`config.mk`:
```
export PLATFORM = ihp-sg13g2
export DESIGN_NAME = screen_painter_flat
export DESIGN_NICKNAME = d
export VERILOG_FILES = /design/src/rtl/screen_pkg.sv /design/src/rtl/screen_painter_if.sv /design/src/rtl/screen_painter_xy_sweep.sv /design/src/rtl/screen_painter.sv /design/src/flat_wrapper.sv
export SDC_FILE = /design/constraint.sdc
export NUM_CORES = 1
export LEC_CHECK = 0
export BUFFER_PORTS_ARGS = -buffer_cell sg13g2_buf_4
export CAP_MARGIN = 40
export CELL_PAD_IN_SITES_DETAIL_PLACEMENT = 1
export CELL_PAD_IN_SITES_GLOBAL_PLACEMENT = 1
export CORE_MARGIN = 20
export CORE_UTILIZATION = 42
export DETAILED_ROUTE_END_ITERATION = 8
export PLACE_DENSITY_LB_ADDON = 0.1
export SKIP_LAST_GASP = 1
export SLEW_MARGIN = 40
export SYNTH_ARGS = -nofsm -noshare
export SYNTH_HDL_FRONTEND = slang
export SYNTH_SLANG_ARGS = --single-unit
```
`constraint.sdc`:
```
create_clock -name clk -period 1.3 [get_ports clk]
set_input_delay 0.13 -clock clk [delete_from_list [all_inputs] [get_ports clk]]
set_output_delay 0.13 -clock clk [all_outputs]
set_load 0.01 [all_outputs]
```
`src/rtl/screen_pkg.sv`:
```
// Shared screen geometry, coordinate/colour types and painter state encoding
// used by the painter, display_game and the top level.
package screen_pkg;
    localparam int SCREEN_W = 160;
    localparam int SCREEN_H = 120;

    typedef logic [7:0] xcoord_t;
    typedef logic [6:0] ycoord_t;
    typedef logic [2:0] colour_t;

    localparam colour_t BLACK = 3'b000;
    localparam colour_t RED   = 3'b100;
    localparam colour_t WHITE = 3'b111;

    typedef enum logic [2:0] {
        IDLE,
        CLEAR,
        BORDER_TOP,
        BORDER_BOTTOM,
        BORDER_LEFT,
        BORDER_RIGHT,
        DONE
    } painter_state_e;
endpackage

```
`src/rtl/screen_painter_if.sv`:
```
// Pixel streams around the painter: game plot stream in, VGA adapter stream out.
interface screen_painter_if;
    import screen_pkg::*;

    xcoord_t game_x;
    ycoord_t game_y;
    colour_t game_colour;
    logic    game_plot;

    xcoord_t vga_x;
    ycoord_t vga_y;
    colour_t vga_colour;
    logic    vga_plot;

    // master: the side producing game pixels and consuming the VGA stream
    modport master (
        output game_x, game_y, game_colour, game_plot,
        input  vga_x, vga_y, vga_colour, vga_plot
    );

    modport slave (
        input  game_x, game_y, game_colour, game_plot,
        output vga_x, vga_y, vga_colour, vga_plot
    );
endinterface

```
`src/rtl/screen_painter_xy_sweep.sv`:
```
// Raster counter: x inner, y outer when chained; either axis can also step alone.
module xy_sweep #(
    parameter int X_LAST = 159,
    parameter int Y_LAST = 119
) (
    input  logic                clk,
    input  logic                rst_n,
    input  logic                clr,
    input  logic                x_en,
    input  logic                y_en,
    input  logic                chain,
    output screen_pkg::xcoord_t x,
    output screen_pkg::ycoord_t y,
    output logic                x_last,
    output logic                y_last,
    output logic                wrap
);
    import screen_pkg::*;

    localparam xcoord_t X_MAX = xcoord_t'(X_LAST);
    localparam ycoord_t Y_MAX = ycoord_t'(Y_LAST);

    xcoord_t x_reg;
    ycoord_t y_reg;

    assign x      = x_reg;
    assign y      = y_reg;
    assign x_last = (x_reg == X_MAX);
    assign y_last = (y_reg == Y_MAX);
    // x is about to roll over to the next row this cycle
    assign wrap   = x_en && x_last;

    always_ff @(posedge clk or negedge rst_n) begin
        if (!rst_n) begin
            x_reg <= '0;
            y_reg <= '0;
        end else if (clr) begin
            x_reg <= '0;
            y_reg <= '0;
        end else begin
            if (x_en) begin
                x_reg <= x_last ? '0 : x_reg + 8'd1;
            end
            if (y_en && (!chain || x_last)) begin
                y_reg <= y_last ? '0 : y_reg + 7'd1;
            end
        end
    end
endmodule

```
`src/rtl/screen_painter.sv`:
```
// Pixel multiplexer: passes game plots through when idle, otherwise runs a
// full-screen clear followed by an optional one-pixel playfield border.
module screen_painter #(
    parameter int SCREEN_W    = screen_pkg::SCREEN_W,
    parameter int SCREEN_H    = screen_pkg::SCREEN_H,
    parameter int DRAW_BORDER = 1
) (
    input  logic                clk,
    input  logic                rst_n,
    input  logic                start,
    input  screen_pkg::colour_t bg_colour,
    input  screen_pkg::colour_t border_colour,
    output logic                busy,
    output logic                done,
    screen_painter_if.slave     pix
);
    import screen_pkg::*;

    localparam xcoord_t X_MAX       = xcoord_t'(SCREEN_W - 1);
    localparam ycoord_t Y_MAX       = ycoord_t'(SCREEN_H - 1);
    // side borders cover y 1..H-2, so the counter runs 0..H-3 with a +1 offset
    localparam ycoord_t Y_SIDE_LAST = ycoord_t'(SCREEN_H - 3);

    painter_state_e state_reg;
    colour_t        bg_reg;
    colour_t        border_reg;
    logic           done_reg;

    xcoord_t sx;
    ycoord_t sy;
    logic    x_last, y_last, wrap;
    logic    sweep_clr, x_en, y_en, chain, phase_end, side_last;

    xy_sweep #(
        .X_LAST (SCREEN_W - 1),
        .Y_LAST (SCREEN_H - 1)
    ) u_sweep (
        .clk    (clk),
        .rst_n  (rst_n),
        .clr    (sweep_clr),
        .x_en   (x_en),
        .y_en   (y_en),
        .chain  (chain),
        .x      (sx),
        .y      (sy),
        .x_last (x_last),
        .y_last (y_last),
        .wrap   (wrap)
    );

    always_comb begin
        x_en      = 1'b0;
        y_en      = 1'b0;
        chain     = 1'b0;
        phase_end = 1'b0;
        side_last = (sy == Y_SIDE_LAST);
        case (state_reg)
            CLEAR: begin
                x_en      = 1'b1;
                y_en      = 1'b1;
                chain     = 1'b1;
                phase_end = wrap && y_last;
            end
            BORDER_TOP, BORDER_BOTTOM: begin
                x_en      = 1'b1;
                phase_end = x_last;
            end
            BORDER_LEFT, BORDER_RIGHT: begin
                y_en      = 1'b1;
                phase_end = side_last;
            end
            default: ;
        endcase
        // counters restart from zero on every phase entry
        sweep_clr = (state_reg == IDLE) || phase_end;
    end

    always_ff @(posedge clk or negedge rst_n) begin
        if (!rst_n) begin
            state_reg  <= IDLE;
            bg_reg     <= BLACK;
            border_reg <= BLACK;
            done_reg   <= 1'b0;
        end else begin
            done_reg <= 1'b0;
            case (state_reg)
                IDLE: begin
                    if (start) begin
                        state_reg  <= CLEAR;
                        bg_reg     <= bg_colour;
                        border_reg <= border_colour;
                    end
                end
                CLEAR: begin
                    if (phase_end) begin
                        if (DRAW_BORDER != 0) begin
                            state_reg <= BORDER_TOP;
                        end else begin
                            state_reg <= DONE;
                            done_reg  <= 1'b1;
                        end
                    end
                end
                BORDER_TOP: begin
                    if (phase_end) state_reg <= BORDER_BOTTOM;
                end
                BORDER_BOTTOM: begin
                    if (phase_end) state_reg <= BORDER_LEFT;
                end
                BORDER_LEFT: begin
                    if (phase_end) state_reg <= BORDER_RIGHT;
                end
                BORDER_RIGHT: begin
                    if (phase_end) begin
                        state_reg <= DONE;
                        done_reg  <= 1'b1;
                    end
                end
                DONE:    state_reg <= IDLE;
                default: state_reg <= IDLE;
            endcase
        end
    end

    always_comb begin
        pix.vga_x      = sx;
        pix.vga_y      = sy;
        pix.vga_colour = bg_reg;
        pix.vga_plot   = 1'b1;
        case (state_reg)
            IDLE: begin
                pix.vga_x      = pix.game_x;
                pix.vga_y      = pix.game_y;
                pix.vga_colour = pix.game_colour;
                pix.vga_plot   = pix.game_plot;
            end
            BORDER_TOP: begin
                pix.vga_y      = '0;
                pix.vga_colour = border_reg;
            end
            BORDER_BOTTOM: begin
                pix.vga_y      = Y_MAX;
                pix.vga_colour = border_reg;
            end
            BORDER_LEFT: begin
                pix.vga_x      = '0;
                pix.vga_y      = sy + 7'd1;
                pix.vga_colour = border_reg;
            end
            BORDER_RIGHT: begin
                pix.vga_x      = X_MAX;
                pix.vga_y      = sy + 7'd1;
                pix.vga_colour = border_reg;
            end
            DONE: begin
                pix.vga_x      = '0;
                pix.vga_y      = '0;
                pix.vga_colour = BLACK;
                pix.vga_plot   = 1'b0;
            end
            default: ;
        endcase
    end

    assign busy = (state_reg != IDLE);
    assign done = done_reg;
endmodule

```
`src/flat_wrapper.sv`:
```
// flat-port wrapper written by rule: the top's interface ports become plain ports
module screen_painter_flat import screen_pkg::*;
#(
    parameter int SCREEN_W    = screen_pkg::SCREEN_W,
    parameter int SCREEN_H    = screen_pkg::SCREEN_H,
    parameter int DRAW_BORDER = 1
)
  (clk, rst_n, start, bg_colour, border_colour, busy, done, pix_game_x, pix_game_y, pix_game_colour, pix_game_plot, pix_vga_x, pix_vga_y, pix_vga_colour, pix_vga_plot);
  screen_painter_if pix_i ();
  input  logic clk;
  input  logic rst_n;
  input  logic start;
  input  screen_pkg::colour_t bg_colour;
  input  screen_pkg::colour_t border_colour;
  output logic busy;
  output logic done;
  input wire logic [$bits(pix_i.game_x)-1:0] pix_game_x;
  input wire logic [$bits(pix_i.game_y)-1:0] pix_game_y;
  input wire logic [$bits(pix_i.game_colour)-1:0] pix_game_colour;
  input wire logic [$bits(pix_i.game_plot)-1:0] pix_game_plot;
  output wire logic [$bits(pix_i.vga_x)-1:0] pix_vga_x;
  output wire logic [$bits(pix_i.vga_y)-1:0] pix_vga_y;
  output wire logic [$bits(pix_i.vga_colour)-1:0] pix_vga_colour;
  output wire logic [$bits(pix_i.vga_plot)-1:0] pix_vga_plot;
  assign pix_i.game_x = pix_game_x;
  assign pix_i.game_y = pix_game_y;
  assign pix_i.game_colour = pix_game_colour;
  assign pix_i.game_plot = pix_game_plot;
  assign pix_vga_x = pix_i.vga_x;
  assign pix_vga_y = pix_i.vga_y;
  assign pix_vga_colour = pix_i.vga_colour;
  assign pix_vga_plot = pix_i.vga_plot;
  screen_painter #(.SCREEN_W(SCREEN_W), .SCREEN_H(SCREEN_H), .DRAW_BORDER(DRAW_BORDER)) u_core (.clk(clk), .rst_n(rst_n), .start(start), .bg_colour(bg_colour), .border_colour(border_colour), .busy(busy), .done(done), .pix(pix_i));
endmodule
```
==> out/results.txt, run 1 <==
The overall die height was 131 µm; the arrival time at the worst endpoint was 1.17 ns. For the die area, the log shows 17200 µm². The post-detailed-route via-to-cell ratio came out at 6.11.

The max-capacitance violation count came out at 0. The via count of the first global-routing pass is 2215. The library cells used most frequently in the layout, excluding fill and tap cells, are sg13g2_buf_4 (59), sg13g2_buf_1 (42), sg13g2_o21ai_1 (32), sg13g2_a21oi_1 (23). The number of hold-repair buffers added at the cts stage was 0. Maximum number of pins on one net before global-route repair: 9. The clock root buffer was sg13g2_buf_4. The worst hold path terminates at u_core.border_reg[2]$_DFFE_PN0P_. The tools report the number of H-tree levels as 2. The worst register-to-register path ends at u_core.u_sweep.x[3]$_DFFE_PN0P_. Based on the critical path, the design can be clocked at up to 0.767 GHz. From synthesis to final layout, the design area changed by 34.3%. The number of placed I/O pins is 49, and the number of clock sinks is 25. The overall track demand over capacity in global routing was 7.38%; the slew at the pin closest to its max-slew limit was 0.275 ns. The static leakage is 190 nW. Walking the worst path, the cells encountered are and4_2 -> and2_2 -> buf_1 -> a21oi_1 -> nor3_1 -> buf_4. The startpoint identified for the worst register-to-register timing path is u_core.u_sweep.y[3]$_DFFE_PN0P_. The master of the slowest instance on the critical path was sg13g2_dfrbpq_2. The multi-input combinational cell area is 1990 µm². The number of flip-flops under the largest register name came out at 8. The pre-antenna-repair detailed-routing pass consisted of 4 iterations. The tools report the final hold slack as 0.118 ns. The run gives 1 as the total of warnings raised by yosys. Layout filler cell count: 583. Setup repair after global routing could not meet its margin everywhere. TritonCTS built the clock tree. The tools report the via total after detailed routing as 2183.

Registers take 1240 µm². The number of nets handed over by synthesis was 287. The logs give 7890 µm² for the floorplan core area and 9490 µm for the final wirelength.

For the final count of pins violating max slew, the log shows 0. In this run the tightest slew margin relative to its limit is 89.0%. For the worst setup path, the data required time is 1.17 ns. The design draws 0.00142 W. From left edge to right edge, the die measures 131 µm. The first global-routing pass estimated 14500 µm of wire.

Path class of the lowest-slack min-delay path: primary input to flop. The shortest period the worst path allows works out to 1.30 ns. The mapped netlist covers 3490 µm².

Dividing the detail-routed wire length by the instance count gives 26.6 µm. The total number of placement rows is 23, and the fraction of final layout cells sized beyond drive strength 1 is 25.5%. In this run the most critical hold path is launched from border_colour[2].

In this run the power density over the cells is 303 nW/µm². The run gives -0.00383 ns as the slack of the critical path. In this run the worst path has a maximum fanout of 7. Number of failing setup endpoints in the final timing report: 1. The flow ran to the end, but the final reports show violations. The primary flip-flop cell chosen by synthesis mapping is sg13g2_dfrbpq_1. The number of clock buffers inserted by TritonCTS was 5. After synthesis, the mean cell area works out to 13.5 µm². Sequential elements use 35.1% of the synthesized area.

After synthesis, the netlist uses 32 different library cells. Summed over all nets, the half-perimeter wirelength after detailed placement is 7500 µm. Counting instances, the worst hold path has a depth of 2. Once layout is complete, the cells apart from fillers number 357. By startpoint and endpoint, the worst setup path is classified as flop to output pin.

The max-fanout violation count is 0, and the worst-case register-to-register setup slack is 0.07 ns. The count of routing violations after the opening detailed-route iteration is 102. The run gives 0.20 ns as the clock latency reported for the late side of the worst-skew pair. Summed over all layers, the global routing overflow is 0.

The tools report the kind of start point of the critical path as a flop. The count of buffers added on input and output ports is 48. The tools report the sort of element at the end of the critical path as an output pin. For the final database, setup skew stands at 0.00502 ns. The total number of nets in the final design is 384, and the cell count after synthesis is 259. Leaving out fill and tap cells, the most frequent cell in the layout is sg13g2_buf_4. The run gives 44.2% as the initial core utilization. In the finished design, the share of the clock period the worst path needs comes to 100%.

The synthesis-stage register bit count is 25, and the clock-pin slew of the registers on the worst-case setup and hold paths is 0.05 ns. The initial antenna violation count was 0. After detailed routing, the number of remaining DRC violations is 0. The design received a total of 0 well taps at floorplan.

On the worst path, the slowest cell contributes a delay of 0.21 ns. At the end of routability-driven placement, the weighted congestion stood at 0.504. The checks that failed: setup timing. For the total inserted antenna cells, the log shows 0.

The most critical setup path has its startpoint at u_core.u_sweep.y[0]$_DFFE_PN0P_. The number of cells on the worst reg-to-reg path is 7. The clock passes through at most 2 buffers. The final number of hold-violating endpoints is 0. The number of cells after detailed placement is 333. The worst IR drop on VDD is 0.00254 V. In this run the remaining antenna-violating nets after routing total 0.
kinds of logic (layout without fill, tap and decap cells):
| family | count (synthesis) | after routing | share of synthesized area (%) |
|---|---|---|---|
| buffers and inverters | 41 | 139 | 8.53 |
| AND/OR/NAND/NOR | 94 | 94 | 24.2 |
| XOR/XNOR | 9 | 9 | 3.74 |
| AO/OA/AOI/OAI | 80 | 80 | 23.2 |
| flip-flops | 25 | 25 | 35.1 |
| multiplexers | 10 | 10 | 5.25 |
worst max-delay path, delay by kind of cell, from the launching register on:
family,cells,cell delay [ns]
AND/OR/NAND/NOR,3,0.48
flip-flops,1,0.21
AO/OA/AOI/OAI,1,0.07
buffers and inverters,2,0.22
timing repair:
action | CTS | global route
resized for setup | 10 | 18
setup buffers | 5 | 11
cloned | 0 | 0
endpoints found under the setup margin | 14 | 33
pin swaps | 2 | 7
cell usage after synthesis (all sizes together) (3+ instances only):
| library cell | count | area share, % |
|---|---|---|
| a21o | 6 | 2.2 |
| dfrbpq | 25 | 35 |
| mux2 | 10 | 5.3 |
| nor3 | 14 | 3.6 |
| nand2b | 7 | 1.8 |
| nor4 | 5 | 1.9 |
| nor2b | 6 | 1.6 |
| a221oi | 7 | 2.9 |
| nand4 | 3 | 0.94 |
| inv | 20 | 3.2 |
| o21ai | 32 | 8.3 |
| nand3 | 7 | 1.8 |
| and2 | 6 | 1.6 |
| nand2 | 15 | 3.1 |
| nor2 | 22 | 4.6 |
| buf | 21 | 5.4 |
| xnor2 | 8 | 3.3 |
| a22oi | 12 | 3.7 |
| a21oi | 23 | 6.0 |
through the flow:
stage	setup TNS [ns]	setup slack (ns)	area, µm²	utilization [%]
2_1_floorplan	0	0.144	3490	-
5_1_grt	-0.354	-0.0885	4680	59.4
3_5_place_dp	0	0.0999	4370	55.4
6_report	-0.00383	-0.00383	4680	59.4
4_1_cts	-0.0438	-0.0166	4520	57.3
3_3_place_gp	0	0.126	4370	55.4
how the worst max path moves through the flow:
stage,to,cells after the start
final,pix_vga_y[5],6
after floorplan,u_core.u_sweep.y[3]$_DFFE_PN0P_,6
after global routing,pix_vga_y[4],7
after detailed placement,u_core.u_sweep.x[7]$_DFFE_PN0P_,5
after global placement,pix_vga_y[6],6
after CTS,pix_vga_x[6],6
metal layers:
layer | vias to the layer above | routed length, µm | track usage, % | share of wire, %
Metal5 | - | 0 | 0 | 0
Metal4 | 0 | 141 | 0 | 1.5
Metal3 | 24 | 3910 | 10.7 | 41
Metal2 | 1032 | 5440 | 20.0 | 57
Metal1 | 1127 | - | - | -
layout make-up:
class                      instances  area share [%]
multi-input combinational        193            42.5
timing repair buffer             111            26.8
sequential                        25            26.4
inverter                          20            2.48
clock buffer                       5            1.55
clock inverter                     3           0.349
power by group:
part	switching, W	internal [W]
combinational	0.0000205	0.0000418
sequential	0	0.00102
clock	0.000190	0.000150
total	0.000211	0.00121
Note: power is estimated with default switching activity, not from simulation.
==> inputs of run 2 (changes only) <==
--- a/config.mk
+++ b/config.mk
@@ -12,7 +12,9 @@
 export CORE_MARGIN = 20
 export CORE_UTILIZATION = 42
 export DETAILED_ROUTE_END_ITERATION = 8
+export MAX_ROUTING_LAYER = Metal4
 export PLACE_DENSITY_LB_ADDON = 0.1
+export SETUP_SLACK_MARGIN = 0.1
 export SKIP_LAST_GASP = 1
 export SLEW_MARGIN = 40
 export SYNTH_ARGS = -nofsm -noshare
==> run 2 against run 1 <==
Effect of this change:
- the flow still finishes with violations (setup timing)
- clock skew up 0.0022 ns
- fmax down 5.1%
- first-iteration DRC count up 88%
- sequential power about the same
- die area unchanged
- utilization up 6.6 points
- setup slack worse by 0.070 ns
- wire length up 25%
- global-route usage up 3.1 points
- non-clock buffer count up 17
- cell count up 4.8%
- critical endpoint unchanged
- highest routed layer unchanged
==> out/results.txt, run 2 (synthesis results as in run 1) <==
The flow ran to the end, but the final reports show violations. The final reports fail on setup timing. Counting the fill cells in the layout gives 548.

Data on the critical path arrives at its endpoint at 1.24 ns. Slack of the critical path: -0.0736 ns. Traced cell by cell, the critical path runs through and4_2 -> and2_2 -> buf_1 -> nand3_1 -> a21oi_2 -> nor3_2 -> buf_4.

The final count of pins violating max slew was 0; the final wirelength was 11900 µm. The routability-driven placement congestion ratio came out at 0.625. The routed length per placed instance works out to 31.8 µm. For this run, design rule violations remaining after detail routing come to 0.

The worst pin sits at a relative slew slack of 89.2%. The register with the most flip-flops in the layout has 8 of them. The final number of hold-violating endpoints was 0; the overall track demand over capacity in global routing was 10.5%.

Buffers placed on the I/O ports in this run total 48. The multi-input combinational cell area is 2090 µm². The logs give 7500 µm for the HPWL reported at the end of detailed placement and 2496 for the via total after detailed routing. The number of buffers on the longest clock path is 2.

The path class of the lowest-slack min-delay path was primary input to flop. For the max-fanout violation count, the log shows 0. The worst setup path is of the flop to output pin kind. For hold timing, the worst endpoint is u_core.border_reg[2]$_DFFE_PN0P_. The die covers 17200 µm².

Capture instance of the worst register-to-register path: u_core.u_sweep.y[5]$_DFFE_PN0P_. The run gives 25 as the number of clock sinks. For this design, the slowest cell found on the critical path is sg13g2_dfrbpq_2. The run gives 401 as the total number of nets in the final design.

For this run the aggregate overflow at the end of global routing stands at 0. The worst IR drop on VDD was 0.00274 V; the static leakage was 164 nW. The clock reaches the later pin of the worst-skew pair after 0.20 ns. The total number of placement rows is 23, and the count of routing violations after the opening detailed-route iteration is 192.

The worst setup path is launched from a flop. For the required time of the critical path, the log shows 1.17 ns. Along the worst path, the maximum fanout reaches 7. Setup repair after global routing could not meet its margin everywhere. Measured along the x axis, the die boundary spans 131 µm. The start point of the worst hold path was border_colour[2]. For the pin with the worst max-slew slack, the measured transition is 0.271 ns. The number of detailed-routing iterations run before antenna repair was 4; the longest individual stage delay on the worst path was 0.21 ns. Registers take 1240 µm². For the number of nets still failing antenna checks after routing, the log shows 0. TritonCTS built the clock tree. The initial antenna violation count was 0. The cell sitting at the root of the clock tree is a sg13g2_buf_4. The total inserted antenna cells was 0. The library cell used most frequently in the layout, excluding fill and tap cells, is sg13g2_buf_4.

The worst-case register-to-register setup slack was -0.03 ns; the clock-pin slew of the registers on the worst-case setup and hold paths was 0.06 ns. The tools report the maximum number of pins on one net before global-route repair as 9. The power density over the cells works out to 275 nW/µm².

For the number of H-tree levels, the log shows 2. Counting tap cells, the placed design contains a total of 333 instances. The tools report the final standard cell count with taps included and fillers excluded as 374. In the layout the commonest cells are sg13g2_buf_4 (60), sg13g2_buf_1 (49), sg13g2_o21ai_1 (32), sg13g2_inv_1 (20).

The run gives 44.2% as the initial core utilization. Across the run, the number of max-cap violations was 0. The final critical path takes up 106% of the cycle. The number of failing setup endpoints in the final timing report is 4. Compared with the post-synthesis result, the final layout area differs by 49.1%.

49 I/O pins were placed. Via count of the first global-routing pass: 2279. The first global-routing pass estimated 14800 µm of wire. The worst path in the final design needs a cycle of 1.37 ns, including I/O delays and setup.

In this run the critical register-to-register path is launched from u_core.u_sweep.x[0]$_DFFE_PN0P_. The maximum clock frequency was 0.728 GHz. The post-route netlist has 32.1% of its cells at a drive strength greater than 1. The number of cells on the worst reg-to-reg path is 6.

The overall die height was 131 µm; the number of clock buffers inserted by TritonCTS was 5. Buffers inserted to repair hold after CTS numbered 0. The sort of element at the end of the critical path was an output pin. The post-detailed-route via-to-cell ratio was 6.67; the setup clock skew after layout was 0.00719 ns.

The final hold slack came out at 0.122 ns. The total area inside the core boundary comes to 7890 µm². The worst setup slack before clock tree synthesis was 0.0999 ns; the hold path depth was 2. The tap cell instance count is 0.
-- run 2: how the worst max path moves through the flow --
stage | startpoint | endpoint | cells past startpoint
floorplan | u_core.u_sweep.x[1]$_DFFE_PN0P_ | u_core.u_sweep.y[3]$_DFFE_PN0P_ | 6
global placement | u_core.u_sweep.y[3]$_DFFE_PN0P_ | pix_vga_y[6] | 6
detailed placement | u_core.u_sweep.y[3]$_DFFE_PN0P_ | u_core.u_sweep.x[7]$_DFFE_PN0P_ | 5
CTS | u_core.u_sweep.y[0]$_DFFE_PN0P_ | pix_vga_y[4] | 7
global route | u_core.u_sweep.x[0]$_DFFE_PN0P_ | u_core.u_sweep.y[3]$_DFFE_PN0P_ | 5
finish | u_core.u_sweep.y[1]$_DFFE_PN0P_ | pix_vga_y[5] | 7
-- run 2: area by class of cell --
type,count,share of cell area [%]
Clock buffer,5,1.39
Clock inverter,3,0.314
Inverter,20,2.48
Multi-Input combinational cell,193,40.2
Sequential cell,25,23.8
Timing Repair Buffer,128,31.8
-- run 2: repair_timing --
action	CTS	global route
gates resized for setup	27	54
pin swaps	5	22
endpoints found under the setup margin	28	36
setup buffers	10	23
gates cloned	0	0
-- run 2: critical path, delay by kind of cell, from the launching register on --
| kind | cells | cell delay, ns |
|---|---|---|
| AO/OA/AOI/OAI | 1 | 0.13 |
| AND/OR/NAND/NOR | 4 | 0.53 |
| flip-flops | 1 | 0.21 |
| buffers and inverters | 2 | 0.18 |
-- run 2: metrics by stage --
stage	util, %	power (W)	instance area [µm²]	setup TNS (ns)
2_1_floorplan	-	0.00104	3490	0
3_3_place_gp	55.4	0.00109	4370	0
3_5_place_dp	55.4	0.00110	4370	0
4_1_cts	58.8	0.00143	4640	0
5_1_grt	66.0	0.00147	5200	-1.14
6_report	66.0	0.00143	5200	-0.144
-- run 2: per-layer routing --
layer	vias to the layer above	GRT usage, %	routed length [µm]
Metal1	1162	-	-
Metal5	-	-	0
Metal4	0	0	689
Metal3	111	10.9	4620
Metal2	1223	20.3	6580
-- run 2: power by group --
part | switching, W | internal, W
registers | 0 | 0.00102
clock network | 0.000199 | 0.000150
logic | 0.0000213 | 0.0000418
total | 0.000221 | 0.00121
